$ cat config.mk
export PLATFORM = asap7
export DESIGN_NAME = uart_rx_fifo
export DESIGN_NICKNAME = d
export VERILOG_FILES = /design/src/rtl/uart_pkg.sv /design/src/rtl/sync_fifo.sv /design/src/rtl/uart_rx_fifo.sv
export SDC_FILE = /design/constraint.sdc
export NUM_CORES = 1
export LEC_CHECK = 0
export BUFFER_PORTS_ARGS = -buffer_cell BUFx2_ASAP7_75t_R
export CAP_MARGIN = 0
export CORE_MARGIN = 1
export CORE_UTILIZATION = 55
export CORNER = TC
export CTS_BUF_LIST = BUFx4_ASAP7_75t_R
export DETAILED_ROUTE_END_ITERATION = 8
export PLACE_DENSITY = 0.75
export SLEW_MARGIN = 15
export SYNTH_ARGS = -nofsm -noshare
export SYNTH_HDL_FRONTEND = slang
export SYNTH_SLANG_ARGS = --single-unit
export TNS_END_PERCENT = 10
$ cat constraint.sdc
# times in ps, capacitances in fF
create_clock -name i_CLK -period 590 [get_ports i_CLK]
set_input_delay 59 -clock i_CLK [delete_from_list [all_inputs] [get_ports i_CLK]]
set_output_delay 59 -clock i_CLK [all_outputs]
set_load 2 [all_outputs]
$ cat src/rtl/uart_pkg.sv
// Shared UART definitions: parity modes, receiver FSM states and default bit timing.
package uart_pkg;

    // Parity modes selectable on the receiver (and later the transmitter)
    localparam int PAR_NONE = 0;
    localparam int PAR_ODD  = 1;
    localparam int PAR_EVEN = 2;

    // 25 MHz system clock divided down to 115200 baud
    localparam int DEFAULT_CYCLES_PER_BIT = 217;

    // Receiver frame-decoding states
    typedef enum logic [2:0] {
        S_IDLE,
        S_START,
        S_DATA,
        S_PARITY,
        S_STOP,
        S_WAIT_IDLE
    } rx_state_t;

endpackage

$ cat src/rtl/sync_fifo.sv
// Small first-word-fall-through FIFO with register storage and count-based flags.
module sync_fifo #(
    parameter int WIDTH = 8,
    parameter int DEPTH = 4
) (
    input  logic                     clk,
    input  logic                     rst,
    input  logic                     push,
    input  logic [WIDTH-1:0]         push_data,
    input  logic                     pop,
    output logic [WIDTH-1:0]         head,
    output logic                     empty,
    output logic                     full,
    output logic [$clog2(DEPTH):0]   count
);

    localparam int AW = $clog2(DEPTH);
    localparam int CW = AW + 1;

    logic [WIDTH-1:0] mem [DEPTH];
    logic [AW-1:0]    wr_ptr;
    logic [AW-1:0]    rd_ptr;
    logic             do_push;
    logic             do_pop;

    assign empty   = (count == '0);
    assign full    = (count == CW'(DEPTH));
    assign do_pop  = pop && !empty;
    assign do_push = push && (!full || do_pop);
    assign head    = empty ? '0 : mem[rd_ptr];

    // Storage needs no reset: the head is masked to zero while the FIFO is empty
    always_ff @(posedge clk) begin
        if (do_push) begin
            mem[wr_ptr] <= push_data;
        end
    end

    // Pointers wrap naturally because DEPTH is a power of two
    always_ff @(posedge clk or posedge rst) begin
        if (rst) begin
            wr_ptr <= '0;
            rd_ptr <= '0;
            count  <= '0;
        end else begin
            if (do_push) begin
                wr_ptr <= wr_ptr + AW'(1);
            end
            if (do_pop) begin
                rd_ptr <= rd_ptr + AW'(1);
            end
            if (do_push && !do_pop) begin
                count <= count + CW'(1);
            end else if (do_pop && !do_push) begin
                count <= count - CW'(1);
            end
        end
    end

endmodule

$ cat src/rtl/uart_rx_fifo.sv
// Parametrised UART receiver: line synchroniser, frame decoder with error
// detection, and a FWFT FIFO so consumers can pop words at their own pace.
module uart_rx_fifo
    import uart_pkg::*;
#(
    parameter int CYCLES_PER_BIT = DEFAULT_CYCLES_PER_BIT,
    parameter int DATA_BITS      = 8,
    parameter int PARITY         = PAR_NONE,
    parameter int STOP_BITS      = 1,
    parameter int FIFO_DEPTH     = 4
) (
    input  logic                          i_CLK,
    input  logic                          i_RESET,
    input  logic                          i_SERIAL_DATA,
    input  logic                          i_READ,
    output logic [DATA_BITS-1:0]          o_DATA,
    output logic                          o_DATA_VALID,
    output logic [$clog2(FIFO_DEPTH):0]   o_FIFO_COUNT,
    output logic                          o_PARITY_ERR,
    output logic                          o_FRAME_ERR,
    output logic                          o_OVERRUN
);

    localparam int TW = $clog2(CYCLES_PER_BIT);
    localparam int BW = $clog2(DATA_BITS);
    localparam logic [TW-1:0] BIT_LAST  = TW'(CYCLES_PER_BIT - 1);
    localparam logic [TW-1:0] HALF_LAST = TW'((CYCLES_PER_BIT - 1) / 2 - 1);
    localparam logic [BW-1:0] DATA_LAST = BW'(DATA_BITS - 1);
    localparam logic          STOP_LAST = 1'(STOP_BITS - 1);

    rx_state_t state, state_next;

    logic                 sync_meta, sync_line, line_prev, line_fall;
    logic [TW-1:0]        timer;
    logic [BW-1:0]        bit_cnt;
    logic                 stop_cnt;
    logic                 stop_bad;
    logic [DATA_BITS-1:0] shift_reg;
    logic                 parity_bit;
    logic                 data_xor, parity_ok;
    logic                 half_tick, bit_tick;
    logic                 timer_clr, shift_en, par_en, stop_en;
    logic                 push, perr_set, ferr_set, ovr_set;
    logic                 fifo_empty, fifo_full;

    assign line_fall = line_prev & ~sync_line;
    assign half_tick = (timer == HALF_LAST);
    assign bit_tick  = (timer == BIT_LAST);
    assign data_xor  = (^shift_reg) ^ parity_bit;
    assign parity_ok = (PARITY == PAR_ODD)  ? data_xor  :
                       (PARITY == PAR_EVEN) ? ~data_xor : 1'b1;

    // Two-flop synchroniser idling high, plus a delayed copy for falling-edge detection
    always_ff @(posedge i_CLK or posedge i_RESET) begin
        if (i_RESET) begin
            sync_meta <= 1'b1;
            sync_line <= 1'b1;
            line_prev <= 1'b1;
        end else begin
            sync_meta <= i_SERIAL_DATA;
            sync_line <= sync_meta;
            line_prev <= sync_line;
        end
    end

    // Bit timer restarts at every sample point so samples stay one bit period apart
    always_ff @(posedge i_CLK or posedge i_RESET) begin
        if (i_RESET) begin
            timer <= '0;
        end else if (timer_clr) begin
            timer <= '0;
        end else begin
            timer <= timer + TW'(1);
        end
    end

    // FSM state register
    always_ff @(posedge i_CLK or posedge i_RESET) begin
        if (i_RESET) begin
            state <= S_IDLE;
        end else begin
            state <= state_next;
        end
    end

    // Next-state logic and per-sample strobes; frame verdict taken at the last stop mid-sample
    always_comb begin
        state_next = state;
        timer_clr  = 1'b0;
        shift_en   = 1'b0;
        par_en     = 1'b0;
        stop_en    = 1'b0;
        push       = 1'b0;
        perr_set   = 1'b0;
        ferr_set   = 1'b0;
        ovr_set    = 1'b0;
        case (state)
            S_IDLE: begin
                timer_clr = 1'b1;
                if (line_fall) begin
                    state_next = S_START;
                end
            end
            S_START: begin
                if (half_tick) begin
                    timer_clr  = 1'b1;
                    state_next = sync_line ? S_IDLE : S_DATA;
                end
            end
            S_DATA: begin
                if (bit_tick) begin
                    timer_clr = 1'b1;
                    shift_en  = 1'b1;
                    if (bit_cnt == DATA_LAST) begin
                        state_next = (PARITY != PAR_NONE) ? S_PARITY : S_STOP;
                    end
                end
            end
            S_PARITY: begin
                if (bit_tick) begin
                    timer_clr  = 1'b1;
                    par_en     = 1'b1;
                    state_next = S_STOP;
                end
            end
            S_STOP: begin
                if (bit_tick) begin
                    timer_clr = 1'b1;
                    stop_en   = 1'b1;
                    if (stop_cnt == STOP_LAST) begin
                        if (stop_bad || !sync_line) begin
                            ferr_set   = 1'b1;
                            state_next = S_WAIT_IDLE;
                        end else if (!parity_ok) begin
                            perr_set   = 1'b1;
                            state_next = S_IDLE;
                        end else if (fifo_full && !i_READ) begin
                            ovr_set    = 1'b1;
                            state_next = S_IDLE;
                        end else begin
                            push       = 1'b1;
                            state_next = S_IDLE;
                        end
                    end
                end
            end
            S_WAIT_IDLE: begin
                timer_clr = 1'b1;
                if (sync_line) begin
                    state_next = S_IDLE;
                end
            end
            default: begin
                state_next = S_IDLE;
            end
        endcase
    end

    // Frame datapath: LSB-first shift register, parity capture and stop-bit bookkeeping
    always_ff @(posedge i_CLK or posedge i_RESET) begin
        if (i_RESET) begin
            bit_cnt    <= '0;
            stop_cnt   <= 1'b0;
            stop_bad   <= 1'b0;
            shift_reg  <= '0;
            parity_bit <= 1'b0;
        end else begin
            if (state == S_START) begin
                bit_cnt  <= '0;
                stop_cnt <= 1'b0;
                stop_bad <= 1'b0;
            end
            if (shift_en) begin
                shift_reg <= {sync_line, shift_reg[DATA_BITS-1:1]};
                bit_cnt   <= bit_cnt + BW'(1);
            end
            if (par_en) begin
                parity_bit <= sync_line;
            end
            if (stop_en) begin
                stop_cnt <= stop_cnt + 1'b1;
                if (!sync_line) begin
                    stop_bad <= 1'b1;
                end
            end
        end
    end

    // Error pulses are registered so they line up with the push edge and last one cycle
    always_ff @(posedge i_CLK or posedge i_RESET) begin
        if (i_RESET) begin
            o_PARITY_ERR <= 1'b0;
            o_FRAME_ERR  <= 1'b0;
            o_OVERRUN    <= 1'b0;
        end else begin
            o_PARITY_ERR <= perr_set;
            o_FRAME_ERR  <= ferr_set;
            o_OVERRUN    <= ovr_set;
        end
    end

    sync_fifo #(
        .WIDTH (DATA_BITS),
        .DEPTH (FIFO_DEPTH)
    ) u_fifo (
        .clk       (i_CLK),
        .rst       (i_RESET),
        .push      (push),
        .push_data (shift_reg),
        .pop       (i_READ),
        .head      (o_DATA),
        .empty     (fifo_empty),
        .full      (fifo_full),
        .count     (o_FIFO_COUNT)
    );

    assign o_DATA_VALID = ~fifo_empty;

endmodule

$ cat asap7_excerpts/config.mk
# Some lines of asap7/config.mk
# The design's config.mk overrides what is set with ?=.
export DONT_USE_CELLS          = *x1p*_ASAP7* *xp*_ASAP7*
export DONT_USE_CELLS          += SDF* ICG*
export MIN_ROUTING_LAYER       ?= M2
export MIN_CLK_ROUTING_LAYER   ?= M4
export MAX_ROUTING_LAYER       ?= M7
$ cat asap7_excerpts/tech.lef
# Some lines of asap7/lef/asap7_tech_1x_201209.lef
LAYER M2
  TYPE ROUTING ;
  DIRECTION HORIZONTAL ;
  WIDTH 0.018 ;
  PITCH 0.045 0.036 ;
END M2
LAYER M3
  TYPE ROUTING ;
  DIRECTION VERTICAL ;
  PITCH 0.036 ;
  WIDTH 0.018 ;
END M3
LAYER M4
  TYPE ROUTING ;
  DIRECTION HORIZONTAL ;
  PITCH 0.048 ;
  WIDTH 0.024 ;
END M4
LAYER M5
  TYPE ROUTING ;
  DIRECTION VERTICAL ;
  PITCH 0.048 ;
  WIDTH 0.024 ;
END M5
LAYER M6
  TYPE ROUTING ;
  DIRECTION HORIZONTAL ;
  PITCH 0.064 ;
  WIDTH 0.032 ;
END M6
LAYER M7
  TYPE ROUTING ;
  DIRECTION VERTICAL ;
  PITCH 0.064 ;
  WIDTH 0.032 ;
  TYPE ROUTING ;
  DIRECTION VERTICAL ;
END M7
# Some lines of asap7/lef/asap7sc7p5t_28_R_1x_220121a.lef
SITE asap7sc7p5t
  CLASS CORE ;
  SIZE 0.054 BY 0.270 ;
END asap7sc7p5t
$ cat asap7_excerpts/setRC.tcl
# Some lines of asap7/setRC.tcl
# kohm/um and fF/um, for estimates until the routed wires are extracted.
set_layer_rc -layer M2 -resistance 4.62311E-02 -capacitance 1.84542E-01
set_layer_rc -layer M3 -resistance 3.63251E-02 -capacitance 1.53955E-01
set_layer_rc -layer M4 -resistance 2.03083E-02 -capacitance 1.89434E-01
set_layer_rc -layer M5 -resistance 1.93005E-02 -capacitance 1.71593E-01
set_layer_rc -layer M6 -resistance 1.18619E-02 -capacitance 1.76146E-01
set_layer_rc -layer M7 -resistance 1.25311E-02 -capacitance 1.47030E-01
set_wire_rc -signal -resistance 3.23151E-02 -capacitance 1.73323E-01
set_wire_rc -clock -resistance 5.13971E-02 -capacitance 1.44549E-01
$ cat asap7_excerpts/cells.lib
/* Excerpt of the cell library that the flow read, with its values unchanged. It holds, for a
   selection of cell families, the type with the most instances after synthesis of run 1. Some cells
   of the worst setup path after layout of run 1 are included. Some of that path's arcs have their
   delay table, with only the index points near the path's slews and loads. Of an arc's conditions,
   only those that set its delay on the path are kept. Units and nominal conditions, the same in
   each file, are given once. Everything else is left out. */
/* asap7/lib/NLDM/asap7sc7p5t_AO_RVT_TT_nldm_211120.lib.gz */
library (asap7sc7p5t_AO_RVT_TT_nldm_211120) {
  delay_model : table_lookup;
  capacitive_load_unit (1,ff);
  leakage_power_unit : "1pW";
  time_unit : "1ps";
  voltage_unit : "1V";
  input_threshold_pct_fall : 50;
  input_threshold_pct_rise : 50;
  nom_temperature : 25;
  nom_voltage : 0.7;
  output_threshold_pct_fall : 50;
  output_threshold_pct_rise : 50;
  slew_lower_threshold_pct_fall : 10;
  slew_lower_threshold_pct_rise : 10;
  slew_upper_threshold_pct_fall : 90;
  slew_upper_threshold_pct_rise : 90;
  operating_conditions (PVT_0P7V_25C) {
    process : 1;
    temperature : 25;
    voltage : 0.7;
  }
  cell (AOI21x1_ASAP7_75t_R) {
    area : 0.11664;
    leakage_power () {
      value : 126.959;
    }
    pin (Y) {
      direction : output;
      function : "(!A1 * !B) + (!A2 * !B)";
    }
    pin (A1) {
      direction : input;
      capacitance : 1.11252;
    }
    pin (A2) {
      direction : input;
      capacitance : 0.963289;
    }
    pin (B) {
      direction : input;
      capacitance : 1.13437;
    }
  }
}
/* asap7/lib/NLDM/asap7sc7p5t_INVBUF_RVT_TT_nldm_220122.lib.gz */
library (asap7sc7p5t_INVBUF_RVT_TT_nldm_211120) {
  lu_table_template (delay_template_7x7_x1) {
    variable_1 : input_net_transition;
    variable_2 : total_output_net_capacitance;
  }
  cell (BUFx2_ASAP7_75t_R) {
    area : 0.0729;
    pin (Y) {
      direction : output;
      function : "A";
      timing () {
        related_pin : "A";
        timing_sense : positive_unate;
        timing_type : combinational;
        cell_fall (delay_template_7x7_x1) {
          index_1 ("5, 10, 20");
          index_2 ("1.44, 2.88, 5.76");
          values ( \
            "18.469, 21.5177, 26.7805", \
            "20.1543, 23.2247, 28.4881", \
            "23.8343, 26.8191, 32.0155" \
          );
        }
      }
    }
    pin (A) {
      direction : input;
      capacitance : 0.534279;
    }
  }
  cell (INVx1_ASAP7_75t_R) {
    area : 0.04374;
    leakage_power () {
      value : 51.1588;
    }
    pin (Y) {
      direction : output;
      function : "!A";
      timing () {
        related_pin : "A";
        timing_sense : negative_unate;
        timing_type : combinational;
        cell_fall (delay_template_7x7_x1) {
          index_1 ("40, 80");
          index_2 ("2.88, 5.76");
          values ( \
            "24.5832, 35.049", \
            "33.1966, 47.1425" \
          );
        }
      }
    }
    pin (A) {
      direction : input;
      capacitance : 0.619928;
    }
  }
}
/* asap7/lib/NLDM/asap7sc7p5t_OA_RVT_TT_nldm_211120.lib.gz */
library (asap7sc7p5t_OA_RVT_TT_nldm_211120) {
  lu_table_template (delay_template_7x7_x1) {
    variable_1 : input_net_transition;
    variable_2 : total_output_net_capacitance;
  }
  cell (OA211x2_ASAP7_75t_R) {
    area : 0.11664;
    pin (Y) {
      direction : output;
      function : "(A1 * B * C) + (A2 * B * C)";
      timing () {
        related_pin : "C";
        timing_sense : positive_unate;
        timing_type : combinational;
        when : "(A1 * A2 * B)";
        cell_fall (delay_template_7x7_x1) {
          index_1 ("20, 40, 80");
          index_2 ("1.44, 2.88");
          values ( \
            "42.104, 46.1781", \
            "49.774, 53.8421", \
            "64.0913, 68.2256" \
          );
        }
      }
    }
    pin (A1) {
      direction : input;
      capacitance : 0.488092;
    }
    pin (A2) {
      direction : input;
      capacitance : 0.516908;
    }
    pin (B) {
      direction : input;
      capacitance : 0.393812;
    }
    pin (C) {
      direction : input;
      capacitance : 0.404454;
    }
  }
  cell (OA21x2_ASAP7_75t_R) {
    area : 0.10206;
    pin (Y) {
      direction : output;
      function : "(A1 * B) + (A2 * B)";
      timing () {
        related_pin : "A1";
        timing_sense : positive_unate;
        timing_type : combinational;
        cell_fall (delay_template_7x7_x1) {
          index_1 ("5, 10, 20, 40");
          index_2 ("1.44, 2.88, 5.76");
          values ( \
            "23.8591, 27.3456, 33.0815", \
            "25.1168, 28.5936, 34.3381", \
            "27.6404, 31.1131, 36.8611", \
            "32.2388, 35.7356, 41.5246" \
          );
        }
      }
    }
    pin (A1) {
      direction : input;
      capacitance : 0.554684;
    }
    pin (A2) {
      direction : input;
      capacitance : 0.584891;
    }
    pin (B) {
      direction : input;
      capacitance : 0.572654;
    }
  }
}
/* asap7/lib/NLDM/asap7sc7p5t_SEQ_RVT_TT_nldm_220123.lib */
library (asap7sc7p5t_SEQ_RVT_TT_nldm_220123) {
  lu_table_template (delay_template_7x7) {
    variable_1 : input_net_transition;
    variable_2 : total_output_net_capacitance;
  }
  cell (DFFASRHQNx1_ASAP7_75t_R) {
    area : 0.37908;
    leakage_power () {
      value : 288.555;
    }
    pin (QN) {
      direction : output;
      function : "IQN";
      timing () {
        related_pin : "CLK";
        timing_sense : non_unate;
        timing_type : rising_edge;
        cell_rise (delay_template_7x7) {
          index_1 ("20, 40");
          index_2 ("5.76, 11.52");
          values ( \
            "84.197, 108.496", \
            "89.7751, 114.05" \
          );
        }
      }
    }
    pin (CLK) {
      direction : input;
      capacitance : 0.462899;
    }
    pin (D) {
      direction : input;
      capacitance : 0.561679;
    }
    pin (RESETN) {
      direction : input;
      capacitance : 0.73979;
    }
    pin (SETN) {
      direction : input;
      capacitance : 1.07945;
    }
    ff (IQN,IQNN) {
      clear : "!SETN";
      clocked_on : "CLK";
      next_state : "!D";
      preset : "!RESETN";
    }
  }
}
/* asap7/lib/NLDM/asap7sc7p5t_SIMPLE_RVT_TT_nldm_211120.lib.gz */
library (asap7sc7p5t_SIMPLE_RVT_TT_nldm_211120) {
  cell (AND2x2_ASAP7_75t_R) {
    area : 0.08748;
    leakage_power () {
      value : 149.786;
    }
    pin (Y) {
      direction : output;
      function : "(A * B)";
    }
    pin (A) {
      direction : input;
      capacitance : 0.483326;
    }
    pin (B) {
      direction : input;
      capacitance : 0.526322;
    }
  }
  cell (NAND2x1_ASAP7_75t_R) {
    area : 0.08748;
    leakage_power () {
      value : 91.2355;
    }
    pin (Y) {
      direction : output;
      function : "(!A) + (!B)";
    }
    pin (A) {
      direction : input;
      capacitance : 0.990183;
    }
    pin (B) {
      direction : input;
      capacitance : 0.990331;
    }
  }
}
The excerpt's cells in the synthesized netlist of run 1
{"lib_cell": "AND2x2", "n": 46, "area_um2": 4.024}
{"lib_cell": "INVx1", "n": 45, "area_um2": 1.968}
{"lib_cell": "AOI21x1", "n": 38, "area_um2": 4.432}
{"lib_cell": "DFFASRHQNx1", "n": 36, "area_um2": 13.647}
{"lib_cell": "NAND2x1", "n": 34, "area_um2": 2.974}
{"lib_cell": "OA21x2", "n": 20, "area_um2": 2.041}
{"lib_cell": "BUFx2", "n": 19, "area_um2": 1.385}
{"lib_cell": "OA211x2", "n": 16, "area_um2": 1.866}
{"lib_cell": "types not in the excerpt (29)", "n": 132, "area_um2": 20.208}
{"lib_cell": "all cells", "n": 386, "area_um2": 52.546}

Cell delays on the worst setup path of the routed design of run 1
With extracted wires. A load is pins plus wire; the timer also models wire resistance, so a delay can differ from the table's value at that load.
{"block": "layout_path_start", "path_type": "register to output", "launch_clk_at_ps": 62.1}
{"lib_cell": "DFFASRHQNx1", "pins": "CLK -> QN", "edge_in_out": "rise -> rise", "input_wire_delay_ps": 0.0, "input_transition_ps": 23.7, "load_cap_fF": 7.42, "arc_delay_ps": 91.6, "out_arrival_ps": 153.7}
{"lib_cell": "INVx1", "pins": "A -> Y", "edge_in_out": "rise -> fall", "input_wire_delay_ps": 1.3, "input_transition_ps": 79.9, "load_cap_fF": 4.97, "arc_delay_ps": 43.1, "out_arrival_ps": 198.0}
{"lib_cell": "OA211x2", "pins": "C -> Y", "edge_in_out": "fall -> fall", "input_wire_delay_ps": 0.2, "input_transition_ps": 53.4, "load_cap_fF": 0.91, "arc_delay_ps": 53.1, "out_arrival_ps": 251.3}
{"lib_cell": "OA21x2", "pins": "A1 -> Y", "edge_in_out": "fall -> fall", "input_wire_delay_ps": 0.1, "input_transition_ps": 13.9, "load_cap_fF": 0.62, "arc_delay_ps": 24.1, "out_arrival_ps": 275.5}
{"lib_cell": "BUFx2", "pins": "A -> Y", "edge_in_out": "fall -> fall", "input_wire_delay_ps": 0.0, "input_transition_ps": 8.6, "load_cap_fF": 2.13, "arc_delay_ps": 21.1, "out_arrival_ps": 296.6}
{"block": "layout_capture", "arrival_ps": 296.8, "required_time_ps": 531.0, "slack_ps": 234.2}

==> results of run 1 <==
## final cells by class
| cell class | count | area (sq um) | area share (%) |
|---|---|---|---|
| well taps | 70 | 2.04 | 3.59 |
| clock inverters | 7 | 0.525 | 0.923 |
| flip-flops and latches | 68 | 23.0 | 40.4 |
| clock buffers | 9 | 0.919 | 1.61 |
| repair buffers | 21 | 1.69 | 2.97 |
| inverters | 45 | 1.97 | 3.46 |
| tie cells | 37 | 1.62 | 2.85 |
| multi-input cells | 242 | 25.1 | 44.2 |
## metal layers
metal,wire [um],up-vias,global-route usage (%)
M5,13,0,1.66
M6,0,0,0
M4,63,16,2.37
M3,443,137,16.5
M2,355,1869,18.7
M1,-,1326,-
M7,0,-,0
## worst max-delay path, delay by kind of cell, from the launching register on
family | cells | cell delay, ps
flops | 1 | 92
buf+inv | 2 | 64
compound gates | 2 | 77
## Yosys cell counts
master / instances
AND4x1: 10
AO221x1: 2
AO21x1: 5
OR5x1: 4
XNOR2x2: 6
OR2x2: 4
BUFx2: 19
TIEHIx1: 1
NOR3x1: 2
OA21x2: 20
AO32x1: 1
BUFx3: 8
AND3x1: 12
DFFASRHQNx1: 36
AND5x1: 3
OR3x1: 11
AND2x2: 46
OA211x2: 16
NAND2x1: 34
OAI21x1: 1
TIELOx1: 1
DFFHQNx1: 32
AO211x2: 1
AOI21x1: 38
INVx1: 45
BUFx6f: 2
AO21x2: 1
OAI22x1: 2
NAND3x1: 2
AO33x2: 1
XOR2x2: 1
NOR2x1: 8
AND2x4: 1
OA31x2: 1
NOR2x2: 1
AOI211x1: 1
OR4x1: 7
## logic make-up after synthesis
family | count (synthesis)
AO/OA/AOI/OAI | 90
XOR/XNOR | 7
buffers and inverters | 74
flip-flops | 68
other | 2
AND/OR/NAND/NOR | 145
## power groups by stage
stage | combinational (mW) | sequential (mW) | clock, mW
after floorplan | 0.158 | 0.142 | 0
after global placement | 0.161 | 0.160 | 0
after detailed placement | 0.162 | 0.161 | 0
after CTS | 0.163 | 0.156 | 0.0850
after global routing | 0.184 | 0.149 | 0.0894
final | 0.176 | 0.148 | 0.0848
## stage by stage
| stage | instances | utilization [%] | hold WS, ps |
|---|---|---|---|
| final | 499 | 61.9 | 12.3 |
| after global routing | 499 | 61.9 | 8.64 |
| after CTS | 497 | 61.6 | 11.4 |
| after detailed placement | 480 | 60.0 | 48.3 |
| after global placement | 480 | 60.0 | 46.7 |
| after floorplan | 421 | - | 46.6 |
## how the worst min path moves through the flow
stage / startpoint / end / slack, ps / depth (start not counted)
final: i_SERIAL_DATA / sync_meta$_DFF_PP1_ / 12 / 2
after floorplan: sync_meta$_DFF_PP1_ / sync_line$_DFF_PP1_ / 47 / 1
after CTS: i_SERIAL_DATA / sync_meta$_DFF_PP1_ / 11 / 2
after global routing: i_SERIAL_DATA / sync_meta$_DFF_PP1_ / 9 / 2
after global placement: sync_meta$_DFF_PP1_ / sync_line$_DFF_PP1_ / 47 / 1
after detailed placement: sync_meta$_DFF_PP1_ / sync_line$_DFF_PP1_ / 48 / 1
==> flow_metrics.env, run 1 <==
export IMPL_synth_top_cell_area_share_pct=26.0
export IMPL_nNetsFinal=428
export IMPL_wl_per_cell_um=1.75
export IMPL_synth_seq_cells=68
export IMPL_grt_pass1_wl_um=1450
export IMPL_grt_pass1_vias=3174
export IMPL_post_cts_setup_buffers=0
export IMPL_tritoncts="built"
export IMPL_die_area_sq_um=139
export IMPL_yosys_warnings=1
export IMPL_grt_setup_unrepaired="false"
export IMPL_dp_slack_ps=252
export IMPL_path_class="reg2out"
export IMPL_core_area_sq_um=91.9
export IMPL_endpoint_kind="output pin"
export IMPL_finalHoldViolCount=0
export IMPL_synthXorXnorAreaFrac_pct=2.14
export IMPL_r2r_slack_ps=261
export IMPL_clock_latency_ps=63
export IMPL_max_stage_delay_ps=92
export IMPL_cts_root_buf="BUFx4"
export IMPL_largest_register_ffs=32
export IMPL_final_cell_area_sq_um=56.9
export IMPL_fin_tns_setup_ps=0
export IMPL_rows=35
export IMPL_ir_drop_uv=2990
export IMPL_synth_compound_gate_area_share_pct=19.9
export IMPL_vias_per_cell=6.71
export IMPL_htreeDepth=3
export IMPL_drc=0
export IMPL_postRouteAntennaNets=0
export IMPL_r2r_start="timer[5]$_DFF_PP0_"
export IMPL_start_util_pct=57.2
export IMPL_yosysSeqAreaShare_pct=43.7
export IMPL_tightestPinTransition_ps=121
export IMPL_crit_end="o_DATA[1]"
export IMPL_track_usage_pct=8.05
export IMPL_num_vias=3348
export IMPL_gp_congestion=0.541
export IMPL_cp_required_ps=531
export IMPL_synthAdderAreaFrac_pct=0
export IMPL_numCtsBuffers=9
export IMPL_cap_violations=0
export IMPL_syn_avg_cell_area_sq_um=0.136
export IMPL_grt_max_degree=37
export IMPL_power_frac_comb_pct=43.1
export IMPL_syn_to_final_growth_pct=8.24
export IMPL_reg2regPathDepth=5
export IMPL_p_leak_nw=45.3
export IMPL_crit_slowest_cell="DFFASRHQNx1"
export IMPL_fin_skew_ps=4.25
export IMPL_yosys_area_top_type="DFFASRHQNx1"
export IMPL_arrival_ps=297
export IMPL_die_w_um=11.8
export IMPL_die_h_um=11.8
export IMPL_routed_wl_um=875
export IMPL_clock_sinks=68
export IMPL_reg2reg_to="u_fifo.count[1]$_DFFE_PP0P_"
export IMPL_firstDrtPassIters=3
export IMPL_final_common_cell="AND2x2"
export IMPL_drive_above_1_share_pct=31.7
export IMPL_clockPowerShare_pct=20.8
export IMPL_grt_ovfl_total=0
export IMPL_setup_viol=0
export IMPL_outcome="finished, final reports clean"
export IMPL_syn_cell_area_sq_um=52.5
export IMPL_antenna_cells=0
export IMPL_fin_ws_ps=234
export IMPL_report_final_slew_viol_count=0
export IMPL_switchingPower_mw=0.159
export IMPL_numPortBuffers=17
export IMPL_path_clk_slew_ps=24
export IMPL_max_freq_mhz=2810
export IMPL_crit_path_max_fanout=10
export IMPL_ios=19
export IMPL_place_area_sq_um=55.1
export IMPL_min_period_ps=356
export IMPL_crit_chain="INVx1 > OA211x2 > OA21x2 > BUFx2"
export IMPL_crit_start="u_fifo.rd_ptr[1]$_DFFE_PP0P_"
export IMPL_switching_share_pct=38.9
export IMPL_yosys_area_share_simple_pct=25.8
export IMPL_synth_comb_area_leader="simple AND/OR/NAND/NOR gates"
export IMPL_dp_hpwl_um=620
export IMPL_final_cell_mix="AND2x2 (46), INVx1 (45), AOI21x1 (38), DFFASRHQNx1 (36), TIEHIx1 (36)"
export IMPL_fillCellCount=495
export IMPL_syn_inst=386
export IMPL_start_kind="flip-flop"
export IMPL_ys_top_cells_by_area="DFFASRHQNx1 (26%), DFFHQNx1 (18%), AOI21x1 (8.4%), AND2x2 (7.7%), NAND2x1 (5.7%)"
export IMPL_hold_path_class="in2reg"
export IMPL_period_share_pct=60.3
export IMPL_yosysUniqueCellTypes=37
export IMPL_relSlewSlack_pct=62.2
export IMPL_cts_hold_buffers_added=1
export IMPL_ctsResizeCount=0
export IMPL_power_frac_seq_pct=36.1
export IMPL_cts_max_path_buffers=2
export IMPL_power_total_mw=0.408
export IMPL_p_int_mw=0.249
export IMPL_power_per_cell_area_nw_per_um2=7180
export IMPL_drtIter0Drc=98
Power figures use the tool's default switching activity.
==> run 2, diff against run 1 <==
--- a/config.mk
+++ b/config.mk
@@ -5,6 +5,7 @@
 export SDC_FILE = /design/constraint.sdc
 export NUM_CORES = 1
 export LEC_CHECK = 0
+export ABC_AREA = 1
 export BUFFER_PORTS_ARGS = -buffer_cell BUFx2_ASAP7_75t_R
 export CAP_MARGIN = 0
 export CORE_MARGIN = 1
==> constraint.sdc (replaced) <==
# times in ps, capacitances in fF
create_clock -name i_CLK -period 350 [get_ports i_CLK]
set_input_delay 35 -clock i_CLK [delete_from_list [all_inputs] [get_ports i_CLK]]
set_output_delay 35 -clock i_CLK [all_outputs]
set_load 2 [all_outputs]
==> run 2 against run 1 <==
Against the previous run: synthesized area fell by 1.5%; design area increased by 1.2%; clock power rose by 77%; count of clock-buffer cells in the layout unchanged; flip-flop and latch count did not move; core utilization is 1.1 points higher; via count fell by 7.1%; non-clock buffer count rose by 9; worst hold slack got worse by 6.2 ps; critical path depth rose by 1; final cell count is 1.4% higher; sequential power increased by 66%; largest cell class unchanged; largest power group unchanged.
==> flow_metrics.env, run 2 <==
export IMPL_outcome="finished, final reports clean"
export IMPL_nNetsFinal=435
export IMPL_cp_common_cell="AO21x1"
export IMPL_whs_ps=6.16
export IMPL_drtIter0Drc=60
export IMPL_reg2reg_to="u_fifo.mem[3][4]$_DFFE_PP_"
export IMPL_ys_top_cells_by_area="DFFASRHQNx1 (26%), DFFHQNx1 (18%), OAI21x1 (9.0%), AO21x1 (8.8%), NAND2x1 (7.1%)"
export IMPL_report_final_slew_viol_count=0
export IMPL_drc=0
export IMPL_htreeDepth=3
export IMPL_firstDrtPassIters=3
export IMPL_numCtsBuffers=9
export IMPL_hold_path_class="in2reg"
export IMPL_synth_top_cell_area_share_pct=26.4
export IMPL_numPortBuffers=17
export IMPL_yosysUniqueCellTypes=32
export IMPL_synth_common_cells="AO21x1 (52), INVx1 (44), NAND2x1 (42), OAI21x1 (40), DFFASRHQNx1 (36)"
export IMPL_dp_hpwl_um=590
export IMPL_path_class="reg2out"
export IMPL_core_area_sq_um=91.3
export IMPL_yosysSeqAreaShare_pct=44.4
export IMPL_syn_avg_cell_area_sq_um=0.140
export IMPL_final_common_cell="AO21x1"
export IMPL_start_util_pct=56.7
export IMPL_finalCoreUtilization_pct=63.0
export IMPL_crit_path_max_fanout=10
export IMPL_min_period_ps=321
export IMPL_r2r_start="state[0]$_DFFE_PP0P_"
export IMPL_crit_slowest_cell="DFFASRHQNx1"
export IMPL_async_flop_share_pct=52.9
export IMPL_fin_tns_setup_ps=0
export IMPL_p_leak_nw=42.8
export IMPL_crit_end="o_DATA[7]"
export IMPL_grt_setup_unrepaired="false"
export IMPL_largest_register_ffs=32
export IMPL_num_vias=3111
export IMPL_cp_required_ps=315
export IMPL_syn_cell_area_sq_um=51.8
export IMPL_die_h_um=11.7
export IMPL_whs_path_depth=3
export IMPL_crit_start="u_fifo.rd_ptr[0]$_DFFE_PP0P_"
export IMPL_tightestPinTransition_ps=108
export IMPL_clock_latency_ps=63
export IMPL_final_cell_mix="AO21x1 (52), INVx1 (43), NAND2x1 (42), OAI21x1 (40)"
export IMPL_antenna_cells=0
export IMPL_finalHoldViolCount=0
export IMPL_relSlewSlack_pct=66.1
export IMPL_r2r_slack_ps=30
export IMPL_yosys_warnings=1
export IMPL_period_share_pct=91.6
export IMPL_start_kind="flip-flop"
export IMPL_postRouteAntennaNets=0
export IMPL_grt_pass1_vias=2991
export IMPL_fin_skew_ps=3.96
export IMPL_drive_above_1_share_pct=20.4
export IMPL_wl_per_cell_um=1.51
export IMPL_power_per_cell_area_nw_per_um2=12600
export IMPL_dp_slack_ps=32.3
export IMPL_gp_congestion=0.550
export IMPL_reg2regPathDepth=7
export IMPL_tritoncts="built"
export IMPL_endpoint_kind="output pin"
export IMPL_track_usage_pct=7.32
export IMPL_arrival_ps=286
export IMPL_fin_ws_ps=29.3
export IMPL_grt_max_degree=37
export IMPL_syn_inst=371
export IMPL_synth_ff_type="DFFASRHQNx1"
export IMPL_clock_sinks=68
export IMPL_synth_most_common_cell="AO21x1"
export IMPL_cap_violations=0
export IMPL_grt_ovfl_total=0
export IMPL_routed_wl_um=765
export IMPL_synth_seq_cells=68
export IMPL_cts_root_buf="BUFx4"
export IMPL_syn_to_final_growth_pct=11.1
export IMPL_cts_max_path_buffers=2
export IMPL_die_area_sq_um=137
export IMPL_die_w_um=11.7
export IMPL_vias_per_cell=6.15
export IMPL_setup_viol=0
export IMPL_path_clk_slew_ps=24
export IMPL_rows=35
export IMPL_max_stage_delay_ps=93
export IMPL_max_freq_mhz=3120
export IMPL_crit_chain="INVx2 > AO21x1 > AO21x1 > AOI21x1 > BUFx2"
export IMPL_ir_drop_uv=5370
export IMPL_ios=19
export IMPL_grt_pass1_wl_um=1310
export IMPL_yosys_area_top_type="DFFASRHQNx1"
[run 2: timing repair]
item	4_1_cts	5_1_grt
setup buffers	0	0
endpoints found under the setup margin	0	7
hold buffers	3	1
gates resized for setup	0	1
hold endpoints to repair	34	1
[run 2: how the worst min path moves through the flow]
| stage | slack (ps) | from | to |
|---|---|---|---|
| floorplan | 25 | i_SERIAL_DATA | sync_meta$_DFF_PP1_ |
| global placement | 40 | i_SERIAL_DATA | sync_meta$_DFF_PP1_ |
| detailed placement | 40 | i_SERIAL_DATA | sync_meta$_DFF_PP1_ |
| CTS | 2 | i_SERIAL_DATA | sync_meta$_DFF_PP1_ |
| global route | 3 | i_READ | o_OVERRUN$_DFF_PP0_ |
| finish | 6 | i_READ | o_OVERRUN$_DFF_PP0_ |
[run 2: metal layers]
| layer | GRT usage, % | routed length (um) | vias up |
|---|---|---|---|
| M5 | 2.37 | 19 | 0 |
| M7 | 0 | 0 | - |
| M6 | 0 | 0 | 0 |
| M2 | 15.5 | 300 | 1724 |
| M3 | 15.8 | 408 | 88 |
| M1 | - | - | 1276 |
| M4 | 1.82 | 37 | 23 |
[run 2: worst max-delay path: cells and delay by family, from the launching register on]
kind / cells / cell delay, ps
AO/OA/AOI/OAI: 3 / 67
buffers and inverters: 2 / 61
flip-flops: 1 / 93
[run 2: stage by stage]
step / cells / instance area, sq um / power, mW
after floorplan: 406 / 53.3 / 0.526
after global placement: 486 / 55.7 / 0.578
after detailed placement: 486 / 55.7 / 0.582
after CTS: 505 / 57.4 / 0.727
after global routing: 506 / 57.5 / 0.753
final: 506 / 57.5 / 0.724
[run 2: layout make-up]
cell class / count / area [sq um]
multi-input combinational: 236 / 24.7
fill: 494 / 33.8
sequential: 68 / 23.0
clock buffer: 9 / 0.919
inverter: 49 / 2.23
timing repair buffer: 30 / 2.38
tie: 37 / 1.62
clock inverter: 7 / 0.642
tap: 70 / 2.04
[run 2: kinds of logic after synthesis]
| logic type | Yosys count | share of synthesized area [%] |
|---|---|---|
| and+or+nand+nor | 117 | 23.3 |
| AOI/OAI and AO/OA | 111 | 22.0 |
| buffers and inverters | 65 | 7.69 |
| other | 2 | 0.169 |
| DFF | 68 | 44.4 |
| xor gates and xnor gates | 8 | 2.48 |
[run 2: where the power goes]
group | internal (mW) | switching (mW)
sequential | 0.219 | 0.0270
clock | 0.0569 | 0.0932
combinational | 0.143 | 0.183
==> run 3, diff against run 2 <==
--- a/config.mk
+++ b/config.mk
@@ -6,9 +6,9 @@
 export NUM_CORES = 1
 export LEC_CHECK = 0
 export ABC_AREA = 1
-export BUFFER_PORTS_ARGS = -buffer_cell BUFx2_ASAP7_75t_R
+export BUFFER_PORTS_ARGS = -buffer_cell BUFx4_ASAP7_75t_R
 export CAP_MARGIN = 0
-export CORE_MARGIN = 1
+export CORE_MARGIN = 0.5
 export CORE_UTILIZATION = 55
 export CORNER = TC
 export CTS_BUF_LIST = BUFx4_ASAP7_75t_R
==> run 3 against run 2 <==
Against the previous run: count of clock-buffer cells in the layout stayed put; largest cell class unchanged; design area increased by 0.18%; sequential power is essentially flat; wire length up 2.6%; clock skew grew 0.34 ps; power is 1.3% higher; die area decreased by 16%.
==> flow_metrics.env, run 3 (synthesized netlist as in run 2, its figures left out) <==
export IMPL_die_area_sq_um=115
export IMPL_final_common_cell="AO21x1"
export IMPL_tritoncts="built"
export IMPL_nNetsFinal=432
export IMPL_post_place_cells=485
export IMPL_max_freq_mhz=3080
export IMPL_switchingPower_mw=0.299
export IMPL_core_area_sq_um=90.8
export IMPL_switching_share_pct=40.8
export IMPL_htreeDepth=3
export IMPL_grt_setup_unrepaired="false"
export IMPL_drive_above_1_share_pct=19.9
export IMPL_power_frac_comb_pct=46.9
export IMPL_endpoint_kind="output pin"
export IMPL_gp_congestion=0.540
export IMPL_track_usage_pct=9.28
export IMPL_hold_path_class="in2async"
export IMPL_largest_register_ffs=32
export IMPL_finalCoreUtilization_pct=63.5
export IMPL_start_util_pct=57.0
export IMPL_clock_latency_ps=63
export IMPL_reg2regPathDepth=7
export IMPL_period_share_pct=92.6
export IMPL_grt_pass1_wl_um=1340
export IMPL_cap_violations=0
export IMPL_outcome="finished, final reports clean"
export IMPL_antenna_cells=0
export IMPL_p_leak_nw=43.2
export IMPL_start_kind="flip-flop"
export IMPL_finalHoldViolCount=0
export IMPL_report_final_slew_viol_count=0
export IMPL_min_period_ps=324
export IMPL_r2r_slack_ps=27
export IMPL_final_cell_area_sq_um=57.6
export IMPL_max_stage_delay_ps=91
export IMPL_crit_path_max_fanout=10
export IMPL_cts_max_path_buffers=2
export IMPL_post_cts_setup_buffers=0
export IMPL_final_cell_mix="AO21x1 (52), INVx1 (43), NAND2x1 (42), OAI21x1 (40)"
export IMPL_postRouteAntennaNets=0
export IMPL_r2r_start="state[1]$_DFFE_PP0P_"
export IMPL_cts_root_buf="BUFx4"
export IMPL_power_per_cell_area_nw_per_um2=12700
export IMPL_fin_skew_ps=4.30
export IMPL_vias_per_cell=6.28
export IMPL_relSlewSlack_pct=55.7
export IMPL_path_clk_slew_ps=25
export IMPL_path_class="reg2out"
export IMPL_power_total_mw=0.733
export IMPL_die_h_um=10.7
export IMPL_syn_to_final_growth_pct=11.3
export IMPL_grt_pass1_vias=3064
export IMPL_clock_sinks=68
export IMPL_cp_common_cell="AO21x1"
export IMPL_routed_wl_um=785
export IMPL_die_w_um=10.7
export IMPL_ios=19
export IMPL_cp_required_ps=315
export IMPL_grt_ovfl_total=0
export IMPL_instances_no_fill=503
export IMPL_numPortBuffers=17
export IMPL_firstDrtPassIters=4
export IMPL_fillCellCount=502
export IMPL_setup_viol=0
export IMPL_ir_drop_uv=6410
export IMPL_wl_per_cell_um=1.56
export IMPL_power_frac_seq_pct=33.7
export IMPL_crit_chain="INVx2 > AO21x1 > AO21x1 > AOI21x1 > BUFx4"
export IMPL_arrival_ps=289
export IMPL_drc=0
export IMPL_numCtsBuffers=9
export IMPL_clockPowerShare_pct=19.4
export IMPL_drtIter0Drc=37
export IMPL_reg2reg_to="u_fifo.mem[3][3]$_DFFE_PP_"
export IMPL_num_vias=3161
export IMPL_grt_max_degree=22
export IMPL_crit_slowest_cell="DFFASRHQNx1"
export IMPL_rows=35
export IMPL_place_area_sq_um=56.0
export IMPL_fin_tns_setup_ps=0
export IMPL_p_int_mw=0.434
export IMPL_dp_hpwl_um=598
export IMPL_crit_start="u_fifo.rd_ptr[0]$_DFFE_PP0P_"
export IMPL_tightestPinTransition_ps=142
-- run 3: area by class of cell --
| class | instances | area, sq um | area share, % |
|---|---|---|---|
| tie cells | 37 | 1.62 | 2.81 |
| inverters | 49 | 2.23 | 3.87 |
| well taps | 70 | 2.04 | 3.54 |
| clock buffers | 9 | 0.919 | 1.59 |
| repair buffers | 27 | 2.58 | 4.48 |
| flip-flops and latches | 68 | 23.0 | 39.9 |
| clock inverters | 7 | 0.539 | 0.936 |
| multi-input cells | 236 | 24.7 | 42.9 |
-- run 3: routing by layer --
layer  wire length, um  global-route usage (%)
M7                   0                       0
M6                   0                       0
M5                  19                    3.03
M4                  41                    1.99
M3                 427                    20.0
M2                 297                    20.1
-- run 3: stage by stage --
step / setup slack [ps] / hold WS [ps]
2_1_floorplan: 62.4 / 24.6
3_3_place_gp: 34.9 / 47.1
3_5_place_dp: 29.1 / 47.5
4_1_cts: 6.84 / 11.4
5_1_grt: 10.6 / 8.54
6_report: 25.8 / 9.70
-- run 3: worst max-delay path by stage --
stage / end / cells after the start
after floorplan: u_fifo.count[2]$_DFFE_PP0P_ / 8
after global placement: u_fifo.mem[3][4]$_DFFE_PP_ / 7
after detailed placement: u_fifo.mem[3][5]$_DFFE_PP_ / 7
after CTS: o_DATA[1] / 5
after global routing: o_DATA[7] / 5
final: o_DATA[7] / 5
-- run 3: worst max-delay path, delay by kind of cell, from the launching register on --
family                 cells  cell delay (ps)
AOI/OAI and AO/OA          3               68
buffers and inverters      2               65
DFF                        1               91
-- run 3: what timing repair did --
item,in CTS,in global routing
gates resized for setup,0,1
endpoints found under the hold margin,1,0
hold buffers,2,0
endpoints found under the setup margin,0,8
-- run 3: power groups by stage --
stage,combinational [mW],clock [mW],sequential [mW]
after detailed placement,0.344,0,0.254
after global routing,0.363,0.151,0.249
final,0.344,0.142,0.247
after global placement,0.341,0,0.253
after floorplan,0.279,0,0.247
after CTS,0.346,0.143,0.247
